`src/rtl/rca_arbiter_pkg.sv`:
```
// Shared definitions for the round-robin adder arbiter: operand width,
// FSM state encoding and the round-robin index step.
package rca_arbiter_pkg;

    localparam int ADD_W = 32;

    typedef enum logic [1:0] {
        ST_IDLE = 2'd0,
        ST_ADD  = 2'd1,
        ST_RSP  = 2'd2
    } state_e;

    function automatic int rr_next(input int idx, input int n);
        if (idx >= n - 1) begin
            return 0;
        end else begin
            return idx + 1;
        end
    endfunction

endpackage

```
`src/rtl/RCA32.sv`:
```
// 32-bit ripple-carry adder built from a chain of full adders.
module RCA32 (
    input  logic [31:0] A,
    input  logic [31:0] B,
    input  logic        Cin,
    output logic [31:0] S,
    output logic        Cout
);

    logic [32:0] c_s;

    assign c_s[0] = Cin;

    for (genvar i = 0; i < 32; i++) begin : g_fa
        assign S[i]     = A[i] ^ B[i] ^ c_s[i];
        assign c_s[i+1] = (A[i] & B[i]) | (c_s[i] & (A[i] ^ B[i]));
    end

    assign Cout = c_s[32];

endmodule

```
`src/rtl/rr_pick.sv`:
```
// Round-robin winner selection: first valid requester after last_i, wrapping.
module rr_pick
    import rca_arbiter_pkg::*;
#(
    parameter int NREQ = 4,
    parameter int IDW  = 2
) (
    input  logic [NREQ-1:0] valid_i,
    input  logic [IDW-1:0]  last_i,
    output logic [NREQ-1:0] grant_o,
    output logic [IDW-1:0]  idx_o,
    output logic            any_o
);

    int   cand_s;
    logic found_s;

    // Walk the indices last+1, last+2, ... and keep the first valid one.
    always_comb begin
        grant_o = '0;
        idx_o   = '0;
        found_s = 1'b0;
        cand_s  = rr_next(int'(last_i), NREQ);
        for (int k = 0; k < NREQ; k++) begin
            if (!found_s && valid_i[cand_s]) begin
                found_s         = 1'b1;
                grant_o[cand_s] = 1'b1;
                idx_o           = IDW'(cand_s);
            end else begin
                found_s = found_s;
            end
            cand_s = rr_next(cand_s, NREQ);
        end
        any_o = found_s;
    end

endmodule

```
`src/rtl/rca_arbiter.sv`:
```
// Shares one RCA32 between NREQ requesters: grant, latch operands, let the
// ripple settle for a cycle, then return sum/carry with the requester ID.
module rca_arbiter
    import rca_arbiter_pkg::*;
#(
    parameter int NREQ = 4,
    parameter int IDW  = 2
) (
    input  logic                  clk,
    input  logic                  rst,
    input  logic [NREQ-1:0]       req_valid,
    output logic [NREQ-1:0]       req_ready,
    input  logic [NREQ*ADD_W-1:0] req_a,
    input  logic [NREQ*ADD_W-1:0] req_b,
    input  logic [NREQ-1:0]       req_cin,
    output logic                  rsp_valid,
    input  logic                  rsp_ready,
    output logic [ADD_W-1:0]      rsp_sum,
    output logic                  rsp_cout,
    output logic [IDW-1:0]        rsp_id
);

    state_e           state_q, state_d;
    logic [IDW-1:0]   last_q;
    logic [IDW-1:0]   id_q;
    logic [ADD_W-1:0] a_q, b_q;
    logic             cin_q;
    logic [ADD_W-1:0] sum_q;
    logic             cout_q;

    logic [NREQ-1:0]  grant_s;
    logic [IDW-1:0]   pick_idx_s;
    logic             pick_any_s;
    logic             take_s;
    logic [ADD_W-1:0] add_s_s;
    logic             add_cout_s;

    rr_pick #(
        .NREQ (NREQ),
        .IDW  (IDW)
    ) u_pick (
        .valid_i (req_valid),
        .last_i  (last_q),
        .grant_o (grant_s),
        .idx_o   (pick_idx_s),
        .any_o   (pick_any_s)
    );

    RCA32 u_rca (
        .A    (a_q),
        .B    (b_q),
        .Cin  (cin_q),
        .S    (add_s_s),
        .Cout (add_cout_s)
    );

    // Next state and grant; a grant during reset is suppressed so it cannot be acted on.
    always_comb begin
        state_d   = state_q;
        req_ready = '0;
        take_s    = 1'b0;
        case (state_q)
            ST_IDLE: begin
                if (pick_any_s && !rst) begin
                    req_ready = grant_s;
                    take_s    = 1'b1;
                    state_d   = ST_ADD;
                end else begin
                    state_d = ST_IDLE;
                end
            end
            ST_ADD: begin
                state_d = ST_RSP;
            end
            ST_RSP: begin
                if (rsp_ready) begin
                    state_d = ST_IDLE;
                end else begin
                    state_d = ST_RSP;
                end
            end
            default: begin
                state_d = ST_IDLE;
            end
        endcase
    end

    // State, operand latching and result capture.
    always_ff @(posedge clk) begin
        if (rst) begin
            state_q <= ST_IDLE;
            last_q  <= IDW'(NREQ - 1);
            id_q    <= '0;
            a_q     <= '0;
            b_q     <= '0;
            cin_q   <= 1'b0;
            sum_q   <= '0;
            cout_q  <= 1'b0;
        end else begin
            state_q <= state_d;
            if (take_s) begin
                a_q    <= req_a[int'(pick_idx_s)*ADD_W +: ADD_W];
                b_q    <= req_b[int'(pick_idx_s)*ADD_W +: ADD_W];
                cin_q  <= req_cin[pick_idx_s];
                id_q   <= pick_idx_s;
                last_q <= pick_idx_s;
            end
            if (state_q == ST_ADD) begin
                sum_q  <= add_s_s;
                cout_q <= add_cout_s;
            end
        end
    end

    assign rsp_valid = (state_q == ST_RSP);
    assign rsp_sum   = sum_q;
    assign rsp_cout  = cout_q;
    assign rsp_id    = id_q;

endmodule

```
`config.mk`:
```
export PLATFORM = ihp-sg13g2
export DESIGN_NAME = rca_arbiter
export DESIGN_NICKNAME = d
export VERILOG_FILES = /design/src/rtl/rca_arbiter_pkg.sv /design/src/rtl/RCA32.sv /design/src/rtl/rr_pick.sv /design/src/rtl/rca_arbiter.sv
export SDC_FILE = /design/constraint.sdc
export NUM_CORES = 1
export LEC_CHECK = 0
export BUFFER_PORTS_ARGS = -buffer_cell sg13g2_buf_4
export CAP_MARGIN = 20
export CORE_UTILIZATION = 30
export DETAILED_ROUTE_END_ITERATION = 12
export GPL_TIMING_DRIVEN = 0
export HOLD_SLACK_MARGIN = 0.03
export PLACE_DENSITY = 0.57
export SLEW_MARGIN = 15
export SYNTH_ARGS = -nofsm -noshare
export SYNTH_HDL_FRONTEND = slang
export SYNTH_SLANG_ARGS = --single-unit
export TNS_END_PERCENT = 100
```
`constraint.sdc`:
```
create_clock -name clk -period 3.4 [get_ports clk]
set_clock_uncertainty 0.2 [all_clocks]
set_input_delay 0.51 -clock clk [delete_from_list [all_inputs] [get_ports clk]]
set_output_delay 0.51 -clock clk [all_outputs]
set_load 0.01 [all_outputs]
```
# Yosys cells after proc, flatten, opt, wreduce, memory -nomap -nowiden
# Index checks and enable logic that the tools add are counted.
dict set report word_totals {
  wordCells 250
  in_bits 267
  ff_bits 104
  out_inout_bits 40
}
dict set report classes {
  bitwise 163
  n_reduce_logical 13
  add_sub_neg 4
  magnitude_cmp 13
  shifts 2
  n_mux 45
  eq_ne 2
}
# cell count
set op_table {}
lappend op_table {{$shiftx 128x8->32} 2}
lappend op_table {{$ge 32x1->1 const B} 4}
lappend op_table {{$lt 32x4->1 const B} 4}
lappend op_table {{$mux 32} 4}
lappend op_table {{$add 32x2->32 const B} 3}
lappend op_table {{$ge 32x3->1 const B} 3}
lappend op_table {{$and 1x1->1} 64}
lappend op_table {{$xor 1x1->1} 64}
lappend op_table {{$or 1x1->1} 32}
lappend op_table {{$mux 4} 6}
lappend op_table {{$mux 1} 20}
lappend op_table {{$or 4x4->4} 3}
lappend op_table {{$bmux 1 s2} 5}
lappend op_table {{$mux 2} 5}
lappend op_table {{$demux 1 s2} 4}
lappend op_table {{$logic_and 1x1->1} 8}
lappend op_table {{$pmux 2 s3} 1}
lappend op_table {{$logic_not 1->1} 4}
lappend op_table {{$add 2x1->3 const B} 1}
lappend op_table {{$lt 2x3->1 const B} 1}
lappend op_table {{$eq 2x1->1 const B} 1}
lappend op_table {{$eq 2x2->1 const B} 1}
lappend op_table {{$ge 2x2->1 const B} 1}
lappend op_table {{$logic_not 2->1} 1}

# Longest topological paths before layout
# Gate-level depths: netlist of run 1.
dict set report logic_depth {
  word_depth 65
  ltp_mapped 17
  mapped_depth_nobuf 14
}

# Hierarchy
# Synthesis of run 1 repeated with hierarchy kept, for this count alone.
dict set report unflattened {
  hier_cells 873
  hier_area_um2 14658.3
}
# mod instances seq_area_each_um2 cells_each area_each_um2
set modules_own_cells {}
lappend modules_own_cells {rca_arbiter 1 5094.8 547 11327.3}
lappend modules_own_cells {RCA32 1 0.0 296 3047.9}
lappend modules_own_cells {rr_pick 1 0.0 30 283.0}

# Least setup slack after synthesis of run 1
# OpenSTA, ideal clock, no wires.
dict set report synth_timing {
  kind {reg-to-reg}
  from {register b_q[0]}
  to {register sum_q[30] (netlist: rsp_sum[30])}
  slack_ns 1.063
  synth_period_minus_slack_ns 2.337
  path_stages_with_launch 18
  t_required_ns 3.078
  setup_time_ns 0.122
  arrival_ns 2.016
  n_path_buf 3
  path_cell_list {dfrbpq_1 nor2_1 nor3_2 a22oi_1 buf_4 or4_1 buf_4 a221oi_1 buf_2 a21oi_2 o21ai_1 a22oi_1 a21oi_2 a21oi_2 nor3_2 a21o_2 and3_1 o21ai_1}
}
dict set report synth_via {
  elab_chain_len 62
  elab_cells_between_ends 63
  classes_between {bitwise (63)}
}
# item line_no
set synth_lines {}
lappend synth_lines {{start: declaration} rca_arbiter.sv:26} ;# logic [ADD_W-1:0] a_q, b_q;
lappend synth_lines {{start signal: assignment} rca_arbiter.sv:103} ;# b_q <= req_b[int'(pick_idx_s)*ADD_W +: ADD_W];
lappend synth_lines {{$xor 1x1->1} RCA32.sv:16} ;# assign c_s[i+1] = (A[i] & B[i]) | (c_s[i] & (A[i] ^ B[i]));
lappend synth_lines {{$and 1x1->1} RCA32.sv:16}
lappend synth_lines {{$or 1x1->1 (*)} RCA32.sv:16}
lappend synth_lines {{$and 1x1->1 (*)} RCA32.sv:16}
lappend synth_lines {{$or 1x1->1 (*)} RCA32.sv:16}
lappend synth_lines {{$and 1x1->1 (*)} RCA32.sv:16}
lappend synth_lines {{$or 1x1->1 (*)} RCA32.sv:16}
lappend synth_lines {{$and 1x1->1 (*)} RCA32.sv:16}
lappend synth_lines {{(+46 left out)} -}
lappend synth_lines {{$or 1x1->1 (*)} RCA32.sv:16}
lappend synth_lines {{$and 1x1->1 (*)} RCA32.sv:16}
lappend synth_lines {{$or 1x1->1 (*)} RCA32.sv:16}
lappend synth_lines {{$and 1x1->1 (*)} RCA32.sv:16}
lappend synth_lines {{$or 1x1->1 (*)} RCA32.sv:16}
lappend synth_lines {{$and 1x1->1 (*)} RCA32.sv:16}
lappend synth_lines {{$or 1x1->1 (*)} RCA32.sv:16}
lappend synth_lines {{$xor 1x1->1 (*)} RCA32.sv:15} ;# assign S[i] = A[i] ^ B[i] ^ c_s[i];
lappend synth_lines {{end signal: assignment} rca_arbiter.sv:109} ;# sum_q <= add_s_s;
lappend synth_lines {{end: declaration} rca_arbiter.sv:28} ;# logic [ADD_W-1:0] sum_q;
# Every way passes the cells marked *; elsewhere a longest branch is shown, timed or not.
# A chain may end at the register's enable or synchronous reset.

# Worst setup path after layout of run 1
dict set report layout_timing {
  from {register last_q[1]}
  to {register a_q[8]}
}
dict set report layout_via {
  elab_chain_len 18
  elab_cells_between_ends 42
  classes_between {add/sub (4); order compare (4); shift (1); mux (26); reduce/logical (7)}
}
# item line_no
set layout_lines {}
lappend layout_lines {{start: declaration} rca_arbiter.sv:24} ;# logic [IDW-1:0] last_q;
lappend layout_lines {{start signal: assignment} rca_arbiter.sv:92} ;# last_q <= IDW'(NREQ - 1);
lappend layout_lines {{start signal: assignment} rca_arbiter.sv:106} ;# last_q <= pick_idx_s;
lappend layout_lines {{$add 2x1->3 or $ge 2x2->1 (tied branches)} {rca_arbiter_pkg.sv:17, rca_arbiter_pkg.sv:14}}
lappend layout_lines {{$mux 32 (*)} rca_arbiter_pkg.sv:14} ;# if (idx >= n - 1) begin
lappend layout_lines {{branches (longest 16 deep; another with $add 32x2->32)} -}
lappend layout_lines {{end signal: assignment} rca_arbiter.sv:102} ;# a_q <= req_a[int'(pick_idx_s)*ADD_W +: ADD_W];
lappend layout_lines {{end: declaration} rca_arbiter.sv:26}
# Mark *: on every way between the ends. The select of a mux whose other input is x is not followed.

==> results of run 1 <==
## power by group
group	total (mW)	switching [mW]	internal [mW]
Combinational	1.36	0.638	0.726
Sequential	1.96	0.0875	1.87
Clock	1.09	0.381	0.712
## how the worst max path moves through the flow
stage | slack [ns] | cells past startpoint | endpoint
3_5_place_dp | 0.07 | 13 | a_q[8]
3_3_place_gp | 0.38 | 10 | a_q[18]
2_1_floorplan | 1.06 | 17 | rsp_sum[30]
5_1_grt | 0.12 | 14 | a_q[18]
4_1_cts | 0.28 | 15 | a_q[8]
6_report | 0.32 | 15 | a_q[8]
## stage by stage
stage               power, mW  std cells  hold slack [ns]  util [%]
finish                   4.42       1360           0.0933      44.4
floorplan                2.81        982           0.0919         -
CTS                      4.46       1360           0.0978      44.4
global placement         3.30       1285           0.0826      41.9
global route             4.63       1360            0.112      44.4
detailed placement       3.36       1335           0.0869      42.7
## per-layer routing
metal   up-vias  share of wire, %
Metal5        -                 0
Metal3      123                48
Metal4        0               2.3
Metal1     4053                 -
Metal2     3389                50
## sequential cells by signal (all words and copies together), names as in the netlist
| name | cells |
|---|---|
| rsp_cout | 1 |
| rsp_id | 2 |
| b_q | 32 |
| cin_q | 1 |
| rsp_sum | 32 |
| a_q | 32 |
| state_q | 2 |
| last_q | 2 |
## layout by cell type, fill, tap and decap left out, drive strengths merged, types with 3 or more instances in the layout
| master | synthesis | layout |
|---|---|---|
| or3 | 3 | 3 |
| a21o | 13 | 13 |
| nor2b | 7 | 7 |
| xnor2 | 40 | 40 |
| dfrbpq | 104 | 104 |
| xor2 | 22 | 22 |
| nor3 | 30 | 30 |
| nand2 | 187 | 187 |
| mux4 | 65 | 65 |
| a22oi | 11 | 11 |
| nor2 | 77 | 77 |
| nand4 | 4 | 4 |
| and2 | 13 | 13 |
| o21ai | 67 | 67 |
| nand3 | 13 | 13 |
| or2 | 7 | 7 |
| and3 | 5 | 5 |
| a21oi | 95 | 95 |
| nand2b | 7 | 7 |
| buf | 81 | 451 |
| a221oi | 4 | 4 |
| inv | 17 | 25 |
| tiehi | 1 | 104 |
## layout make-up
class / count / area share (%)
Buffer: 81 / 3.11
Clock buffer: 17 / 3.71
Clock inverter: 8 / 0.215
Inverter: 17 / 0.458
Multi-Input combinational cell: 676 / 40.0
Sequential cell: 104 / 25.2
Tie cell: 104 / 3.73
Timing Repair Buffer: 353 / 23.6
## logic make-up after synthesis
logic type	count (synthesis)	share of synthesized area, %
AOI/OAI and AO/OA	190	13.2
xor gates and xnor gates	62	6.47
buffers and inverters	98	5.19
DFF	104	36.6
muxes	66	17.9
other	1	0.0522
and+or+nand+nor	358	20.5
## worst max-delay path, delay by kind of cell, from the launching register on
kind | cells | cell delay [ns]
simple gates | 2 | 0.16
buf+inv | 8 | 1.85
compound gates | 4 | 0.24
mux | 1 | 0.36
flops | 1 | 0.17
==> summary.md, run 1 <==
| Metric | Value |
|---|---|
| Length of routed wiring on Metal2 | `22,000 um` |
| Number of antenna diodes | `0` |
| Worst Setup Start Kind | `flop` |
| Class of the most critical hold timing path | `flop to flop` |
| Setup repair after global routing missed its margin | `no` |
| Maximum operating frequency | `324 MHz` |
| Max Transition Viols Final | `0` |
| Number of DRC violations after detailed routing | `0` |
| Count of different cell masters after synthesis | `34` |
| Cell accounting for the most synthesized area | `sg13g2_dfrbpq_1` |
| Count of state elements after synthesis | `104` |
| Via/cell ratio | `5.56` |
| Portion of the post-synthesis area used by sequential elements | `36.6%` |
| Final HPWL from detailed placement | `38,700 um` |
| Start-to-end type of the worst setup path | `flop to flop` |
| Total Negative Setup Slacks | `0 ns` |
| Clock tree from TritonCTS | `done` |
| Synthesized area | `0.0139 sq mm` |
| Clock-pin slew on the worst setup and hold paths | `0.03 ns` |
| Metal3 routing resource usage after global routing | `15.9%` |
| Pre-CTS setup slack | `0.0724 ns` |
| Required time of the critical path | `3.37 ns` |
| Depth of the most critical reg-to-reg path | `15` |
| Routed wl Metal4 | `1040 um` |
| Vertical extent of the die | `250 um` |
| Post-CTS resize count | `0` |
| H-tree depth reported by CTS | `4` |
| FILL cells | `2,760` |
| Max Root-Sink Buffers | `2` |
| Number of DRC markers in iteration 0 | `365` |
| Routed length on Metal3 | `21,100 um` |
| Most frequent CP cell | `sg13g2_buf_1` |
| Worst-case vdd ir drop | `3550 uV` |
| Ordered cell list for the critical path | `buf_1, buf_1, inv_1, nand2_1, a21oi_1, a21oi_1, o21ai_1, buf_1, buf_1, buf_1, buf_1, buf_1, mux4_1, nand2_1, o21ai_1` |
| Number of I/O pins | `307` |
| Combined area of the multi-input logic cells | `0.00809 sq mm` |
| Violated checks | `max-fanout violations` |
| Global-route layer with the greatest usage | `Metal2` |
| Number of endpoints failing setup at the final stage | `0` |
| Total gr overflow | `0` |
| Overall die area | `0.0627 sq mm` |
| Worst hold path startpoint | `rsp_sum[18]` |
| Number of sinks handled by clock tree synthesis | `104` |
| Final Instance Area | `0.0202 sq mm` |
| Biggest cell delay along the critical path | `0.43 ns` |
| Cell types with the largest area share after synthesis | `sg13g2_dfrbpq_1 (37%), sg13g2_mux4_1 (18%), sg13g2_nand2_1 (9.8%)` |
| # Taps | `0` |
| Global-route track usage on Metal2 | `21.4%` |
| Vias in the first global route | `8,243` |
| Cts bufs inserted | `17` |
| Placement row count | `56` |
| Setup Fix Bufs, Post-CTS | `0` |
| Pin count of the biggest net entering global routing | `17` |
| Sequential standard cell area | `0.00509 sq mm` |
| Global-route wire length before repair | `63,300 um` |
| Placed cell areas | `0.0194 sq mm` |
| Most instantiated cells after synthesis | `sg13g2_nand2_1 (187), sg13g2_dfrbpq_1 (104), sg13g2_a21oi_1 (90)` |
| Source of the critical timing path | `last_q[1]` |
| Post-detailed-routing wire length | `44,100 um` |
| Metal4 capacity usage during global routing | `0.139%` |
| Number of instances on the worst hold path | `2` |
| CP Data Arrival Time | `3.05 ns` |
| Gpl congestion | `0.615` |
| Clock latency on the worst-skew pair | `0.30 ns` |
| Horizontal die dimension | `250 um` |
| Period minus WS final | `3.08 ns` |
| Avg Cell Area, Syn | `15.8 sq um` |
| Dominant synthesized flop cell | `sg13g2_dfrbpq_1` |
| Result of the run | `finished with violations` |
| Hold-fix buffer count after cts | `0` |
| Flop-to-flop setup slack | `0.32 ns` |
| Most repeated cell in the gate-level netlist after synthesis | `sg13g2_nand2_1` |
| Area share of the leading cell type in the synthesized netlist | `36.6%` |
| Post-route worst setup slack | `0.317 ns` |
| Count of nets after finishing | `1,621` |
| Number of hold-slack violations in the final timing report | `0` |
| Count of buffers inserted at the top-level ports | `303` |
| Share of final-layout standard cells stronger than drive strength 1 | `24.9%` |
| Mean routed wirelength per cell | `32.4 um` |
| Antenna violations before repair | `0` |
| Sort of element at the end of the critical path | `flop` |
| Area Growth Syn to Fin | `45.3%` |
| Root buffer selected by CTS | `sg13g2_buf_8` |
| Reg-to-reg critical path startpoint | `last_q[1]` |
| Final period util | `90.7%` |
| Antenna viol nets, final | `0` |
| Power density normalized to cell area | `219 mW/mm^2` |
| Post-Syn Instances | `879` |
| LEAKAGE | `1720 nW` |
| Core area | `0.0455 sq mm` |
| Initial standard-cell utilization of the core | `30.6%` |
| Pin slew with the least headroom to its limit | `0.550 ns` |
| Count of TritonRoute iterations in the first routing pass | `4` |
| Maxcap violations | `0` |
| Worst path slowest cell | `sg13g2_buf_1` |
| Worst slew margin relative to its limit | `78.1%` |
| Max-fanout violation count | `1` |
| Crit Path Max Fanout | `8` |
| Vias | `7,565` |
| End point of the most critical hold path | `rsp_sum[18]` |
| End of the worst register-to-register path | `a_q[8]` |
| Combined global-route utilization of all metal layers | `9.26%` |
| Yosys Warn Count | `1` |
No activity file was read; power rests on OpenSTA's default activity.
==> run 2: changes to the inputs <==
- CORE_UTILIZATION: 30 -> 53
- PLACE_DENSITY: 0.57 -> 0.89
==> run 2 against run 1 <==
Net effect: the flow still finishes with violations (max-fanout violations); first-iteration DRC count up 35%; clock power about the same; sequential power about the same; die area shrank 38%; non-clock buffer count unchanged; sequential cell count did not move; highest routed layer unchanged.
==> summary.md, run 2 (synthesized netlist as in run 1, its figures left out) <==
| Metric | Value |
|---|---|
| Antenna violations before repair | `0` |
| Max-fanout violation count | `1` |
| Horizontal die dimension | `197 um` |
| CP Data Arrival Time | `2.88 ns` |
| FILL cells | `1,047` |
| Period minus WS final | `2.90 ns` |
| Sequential standard cell area | `0.00509 sq mm` |
| Post-Place Cells | `1,335` |
| Combined area of the multi-input logic cells | `0.00809 sq mm` |
| Initial standard-cell utilization of the core | `54.2%` |
| Number of antenna diodes | `0` |
| Via/cell ratio | `5.81` |
| Max Root-Sink Buffers | `2` |
| Flop-to-flop setup slack | `0.50 ns` |
| Clock tree from TritonCTS | `done` |
| Final HPWL from detailed placement | `35,900 um` |
| Class of the most critical hold timing path | `flop to flop` |
| Number of endpoints failing setup at the final stage | `0` |
| Ordered cell list for the critical path | `buf_1, buf_1, inv_1, nand2_1, a21oi_1, a21oi_1, o21ai_1, buf_1, buf_1, buf_1, buf_1, buf_1, mux4_1, nand2_1, o21ai_1` |
| Core area | `0.0257 sq mm` |
| Worst slew margin relative to its limit | `80.6%` |
| Vias | `7,899` |
| Antenna viol nets, final | `0` |
| Start-to-end type of the worst setup path | `flop to flop` |
| Number of hold-slack violations in the final timing report | `0` |
| Maxcap violations | `0` |
| Clock-pin slew on the worst setup and hold paths | `0.03 ns` |
| Total gr overflow | `0` |
| Count of nets after finishing | `1,621` |
| Hold-fix buffer count after cts | `0` |
| Count of TritonRoute iterations in the first routing pass | `4` |
| Vias in the first global route | `8,167` |
| Vertical extent of the die | `197 um` |
| Root buffer selected by CTS | `sg13g2_buf_8` |
| Commonest non-fill, non-tap cell in the layout | `sg13g2_buf_4` |
| Worst Setup Start Kind | `flop` |
| Combined global-route utilization of all metal layers | `14.4%` |
| Global-route wire length before repair | `62,300 um` |
| Number of DRC markers in iteration 0 | `494` |
| Overall die area | `0.0388 sq mm` |
| Number of I/O pins | `307` |
| Setup Fix Bufs, Post-CTS | `0` |
| Clock latency on the worst-skew pair | `0.30 ns` |
| Post-detailed-routing wire length | `42,100 um` |
| # Taps | `0` |
| Number of DRC violations after detailed routing | `0` |
| Setup repair after global routing missed its margin | `no` |
| Total Power Consumption | `4.40 mW` |
| Final period util | `85.2%` |
| Pin count of the biggest net entering global routing | `17` |
| Area Growth Syn to Fin | `45.3%` |
| Sort of element at the end of the critical path | `flop` |
| Total Negative Setup Slacks | `0 ns` |
| Post-CTS resize count | `0` |
| Cts bufs inserted | `17` |
| Result of the run | `finished with violations` |
| Gpl congestion | `0.645` |
| Layout Cells excl Fill | `1,360` |
| Crit Path Max Fanout | `8` |
| Share of final-layout standard cells stronger than drive strength 1 | `24.9%` |
| Violated checks | `max-fanout violations` |
| Maximum operating frequency | `345 MHz` |
| Placement row count | `42` |
| H-tree depth reported by CTS | `4` |
| Number of sinks handled by clock tree synthesis | `104` |
| Top cell family by delay on the critical path | `buffers and inverters` |
| Max Transition Viols Final | `0` |
| Worst-case vdd ir drop | `3430 uV` |
| LEAKAGE | `515 nW` |
| Pin slew with the least headroom to its limit | `0.487 ns` |
| Worst path slowest cell | `sg13g2_buf_1` |
| Required time of the critical path | `3.38 ns` |
| Power density normalized to cell area | `218 mW/mm^2` |
| Count of buffers inserted at the top-level ports | `303` |
| Most frequent CP cell | `sg13g2_buf_1` |
| Sum of buffers and inverters on the critical path | `8` |
| Most frequent cells in the layout | `sg13g2_buf_4 (305), sg13g2_nand2_1 (187), sg13g2_buf_1 (122)` |
| Mean routed wirelength per cell | `31.0 um` |
| Biggest cell delay along the critical path | `0.42 ns` |
## run 2: worst paths after layout
| check | endpoint | from | cells after the start |
|---|---|---|---|
| worst max register to register | a_q[9] | last_q[1] | 15 |
| worst min-delay path | rsp_sum[30] | rsp_sum[30] | 2 |
| worst max-delay path | a_q[9] | last_q[1] | 15 |
| worst min register to register | rsp_sum[30] | rsp_sum[30] | 2 |
## run 2: power by group
group	switching (mW)	internal (mW)
Clock	0.372	0.712
Combinational	0.628	0.725
Sequential	0.0915	1.87
Total	1.09	3.31
## run 2: worst min-delay path, cell delays in order, from the launching register on
cell,delay [ns]
sg13g2_dfrbpq_1,0.18
sg13g2_nand3_1,0.04
sg13g2_o21ai_1,0.04
## run 2: cell type report
cell class                 count  area share (%)
clock buffer                  17            3.71
tie                          104            3.73
sequential                   104            25.2
multi-input combinational    676            40.0
timing repair buffer         353            23.6
buffer                        81            3.11
clock inverter                 8           0.215
inverter                      17           0.458
## run 2: metal layers
metal | global-route usage [%] | up-vias | wire, um
Metal4 | 0.524 | 0 | 2030
Metal1 | - | 4068 | -
Metal5 | 0 | - | 0
Metal2 | 35.8 | 3560 | 21100
Metal3 | 22.8 | 271 | 19000
## run 2: stage by stage
stage / hold slack [ns] / setup WS (ns) / area [sq um] / util [%]
global route: 0.117 / 0.394 / 20200 / 78.7
finish: 0.0952 / 0.504 / 20200 / 78.7
detailed placement: 0.0874 / 0.345 / 19400 / 75.6
floorplan: 0.0919 / 1.06 / 14700 / -
CTS: 0.0965 / 0.532 / 20200 / 78.7
global placement: 0.0843 / 0.628 / 19100 / 74.2
==> run 3: changes to the inputs <==
- BUFFER_PORTS_ARGS: -buffer_cell sg13g2_buf_4 -> not set
- CORE_UTILIZATION: 53 -> 64
- DONT_BUFFER_PORTS: not set -> 1
- PLACE_DENSITY: 0.89 -> 0.87
- SLEW_MARGIN: 15 -> 40
==> run 3 against run 2 <==
Net effect: the run still ends with max-fanout violations unresolved; critical path type unchanged; critical endpoint is now a_q[7]; routed wire length fell by 11%; sequential share of layout area up 7.0 points; worst hold slack improved by 0.025 ns; combinational power down 19%; largest power group unchanged; fmax is 2.1% higher; setup slack improved by 0.059 ns; highest routed layer is now Metal5.
==> summary.md, run 3 (synthesized netlist as in run 1, its figures left out) <==
| Metric | Value |
|---|---|
| Root buffer selected by CTS | `sg13g2_buf_8` |
| Ordered cell list for the critical path | `buf_1, buf_1, inv_1, nand2_1, a21oi_1, a21oi_1, o21ai_1, buf_1, buf_1, buf_1, buf_1, buf_1, mux4_1, nand2_1, o21ai_1` |
| Biggest cell delay along the critical path | `0.42 ns` |
| Most frequent cells in the layout | `sg13g2_nand2_1 (187), sg13g2_buf_1 (122), sg13g2_dfrbpq_1 (104), sg13g2_tiehi (104), sg13g2_a21oi_1 (90)` |
| Number of hold-slack violations in the final timing report | `0` |
| Violated checks | `max-fanout violations` |
| Result of the run | `finished with violations` |
| Global-route track usage on Metal2 | `36.3%` |
| Start-to-end type of the worst setup path | `flop to flop` |
| Global-route layer with the greatest usage | `Metal2` |
| Count of TritonRoute iterations in the first routing pass | `5` |
| Number of I/O pins | `307` |
| Placement row count | `38` |
| Fin Hold WS | `0.120 ns` |
| Gpl congestion | `0.744` |
| Vias | `7,135` |
| Class of the most critical hold timing path | `flop to flop` |
| Pin count of the biggest net entering global routing | `17` |
| Number of DRC markers in iteration 0 | `431` |
| Layout Utilization | `75.0%` |
| # Taps | `0` |
| Combined global-route utilization of all metal layers | `14.8%` |
| Max-fanout violation count | `1` |
| Final period util | `83.4%` |
| H-tree depth reported by CTS | `4` |
| Via/cell ratio | `6.75` |
| Worst Setup Start Kind | `flop` |
| Number of DRC violations after detailed routing | `0` |
| Worst slew margin relative to its limit | `81.3%` |
| Post-detailed-routing wire length | `37,300 um` |
| Post-CTS resize count | `0` |
| Final HPWL from detailed placement | `31,900 um` |
| Worst-case vdd ir drop | `6850 uV` |
| Maximum operating frequency | `352 MHz` |
| Count of buffers inserted at the top-level ports | `0` |
| Metal4 capacity usage during global routing | `0.973%` |
| Metal3 routing resource usage after global routing | `23.6%` |
| Area Growth Syn to Fin | `13.7%` |
| Flop-to-flop setup slack | `0.56 ns` |
| Core area | `0.0211 sq mm` |
| Clock tree from TritonCTS | `done` |
| Sort of element at the end of the critical path | `flop` |
| LEAKAGE | `423 nW` |
| Overall die area | `0.0333 sq mm` |
| Mean routed wirelength per cell | `35.3 um` |
| Global-route wire length before repair | `54,400 um` |
| Clock latency on the worst-skew pair | `0.30 ns` |
| Number of antenna diodes | `0` |
| Setup Fix Bufs, Post-CTS | `0` |
| Setup repair after global routing missed its margin | `no` |
| Total Negative Setup Slacks | `0 ns` |
| Count of nets after finishing | `1,318` |
| Total gr overflow | `0` |
| Antenna viol nets, final | `0` |
| Required time of the critical path | `3.36 ns` |
| Max Transition Viols Final | `0` |
| Crit Path Max Fanout | `8` |
| Worst path slowest cell | `sg13g2_buf_1` |
| Pin slew with the least headroom to its limit | `0.469 ns` |
| Number of sinks handled by clock tree synthesis | `104` |
| Cts bufs inserted | `17` |
| Commonest non-fill, non-tap cell in the layout | `sg13g2_nand2_1` |
| Power density normalized to cell area | `263 mW/mm^2` |
| Max Root-Sink Buffers | `2` |
| Horizontal die dimension | `182 um` |
| Period minus WS final | `2.84 ns` |
| Number of endpoints failing setup at the final stage | `0` |
| Share of final-layout standard cells stronger than drive strength 1 | `3.41%` |
| CP Data Arrival Time | `2.80 ns` |
| Clock-pin slew on the worst setup and hold paths | `0.03 ns` |
| Vias in the first global route | `7,005` |
| Most frequent CP cell | `sg13g2_buf_1` |
| Maxcap violations | `0` |
| Hold-fix buffer count after cts | `0` |
| Initial standard-cell utilization of the core | `66.0%` |
| Antenna violations before repair | `0` |
| Vertical extent of the die | `182 um` |
[run 3: power breakdown]
part | switching [mW] | total (mW) | internal (mW)
Clock | 0.368 | 1.08 | 0.711
Sequential | 0.104 | 1.98 | 1.88
Combinational | 0.564 | 1.10 | 0.541
Total | 1.04 | 4.16 | 3.13
[run 3: layer usage]
layer / vias up / wire (um)
Metal1: 3461 / -
Metal2: 3314 / 17900
Metal3: 350 / 16800
Metal4: 10 / 2580
Metal5: - / 31
[run 3: cell type report]
type                       count  area, sq um
clock buffer                  17          749
inverter                      17         92.5
tie                          104          755
clock inverter                 8         43.5
fill                         914         5280
buffer                        81          630
sequential                   104         5090
timing repair buffer          50          363
multi-input combinational    676         8090
[run 3: path summary, 6_finish.rpt]
check | start | end | depth (start not counted)
worst min-delay path | a_q[26] | a_q[26] | 2
worst min register to register | a_q[26] | a_q[26] | 2
worst max register to register | last_q[1] | a_q[7] | 15
worst max-delay path | last_q[1] | a_q[7] | 15
[run 3: worst max-delay path: cells and delay by family (launching register included)]
kind	cells	cell delay, ns
buffers and inverters	8	1.59
multiplexers	1	0.34
AO/OA/AOI/OAI	4	0.25
AND/OR/NAND/NOR	2	0.14
flip-flops	1	0.17
[run 3: stage by stage]
stage	power (mW)	cells	cell area, sq um	worst slack (ns)
2_1_floorplan	2.81	982	14700	1.06
3_3_place_gp	3.00	982	14700	0.680
3_5_place_dp	3.07	1030	15000	0.397
4_1_cts	4.16	1055	15800	0.575
5_1_grt	4.32	1057	15800	0.394
6_report	4.16	1057	15800	0.563
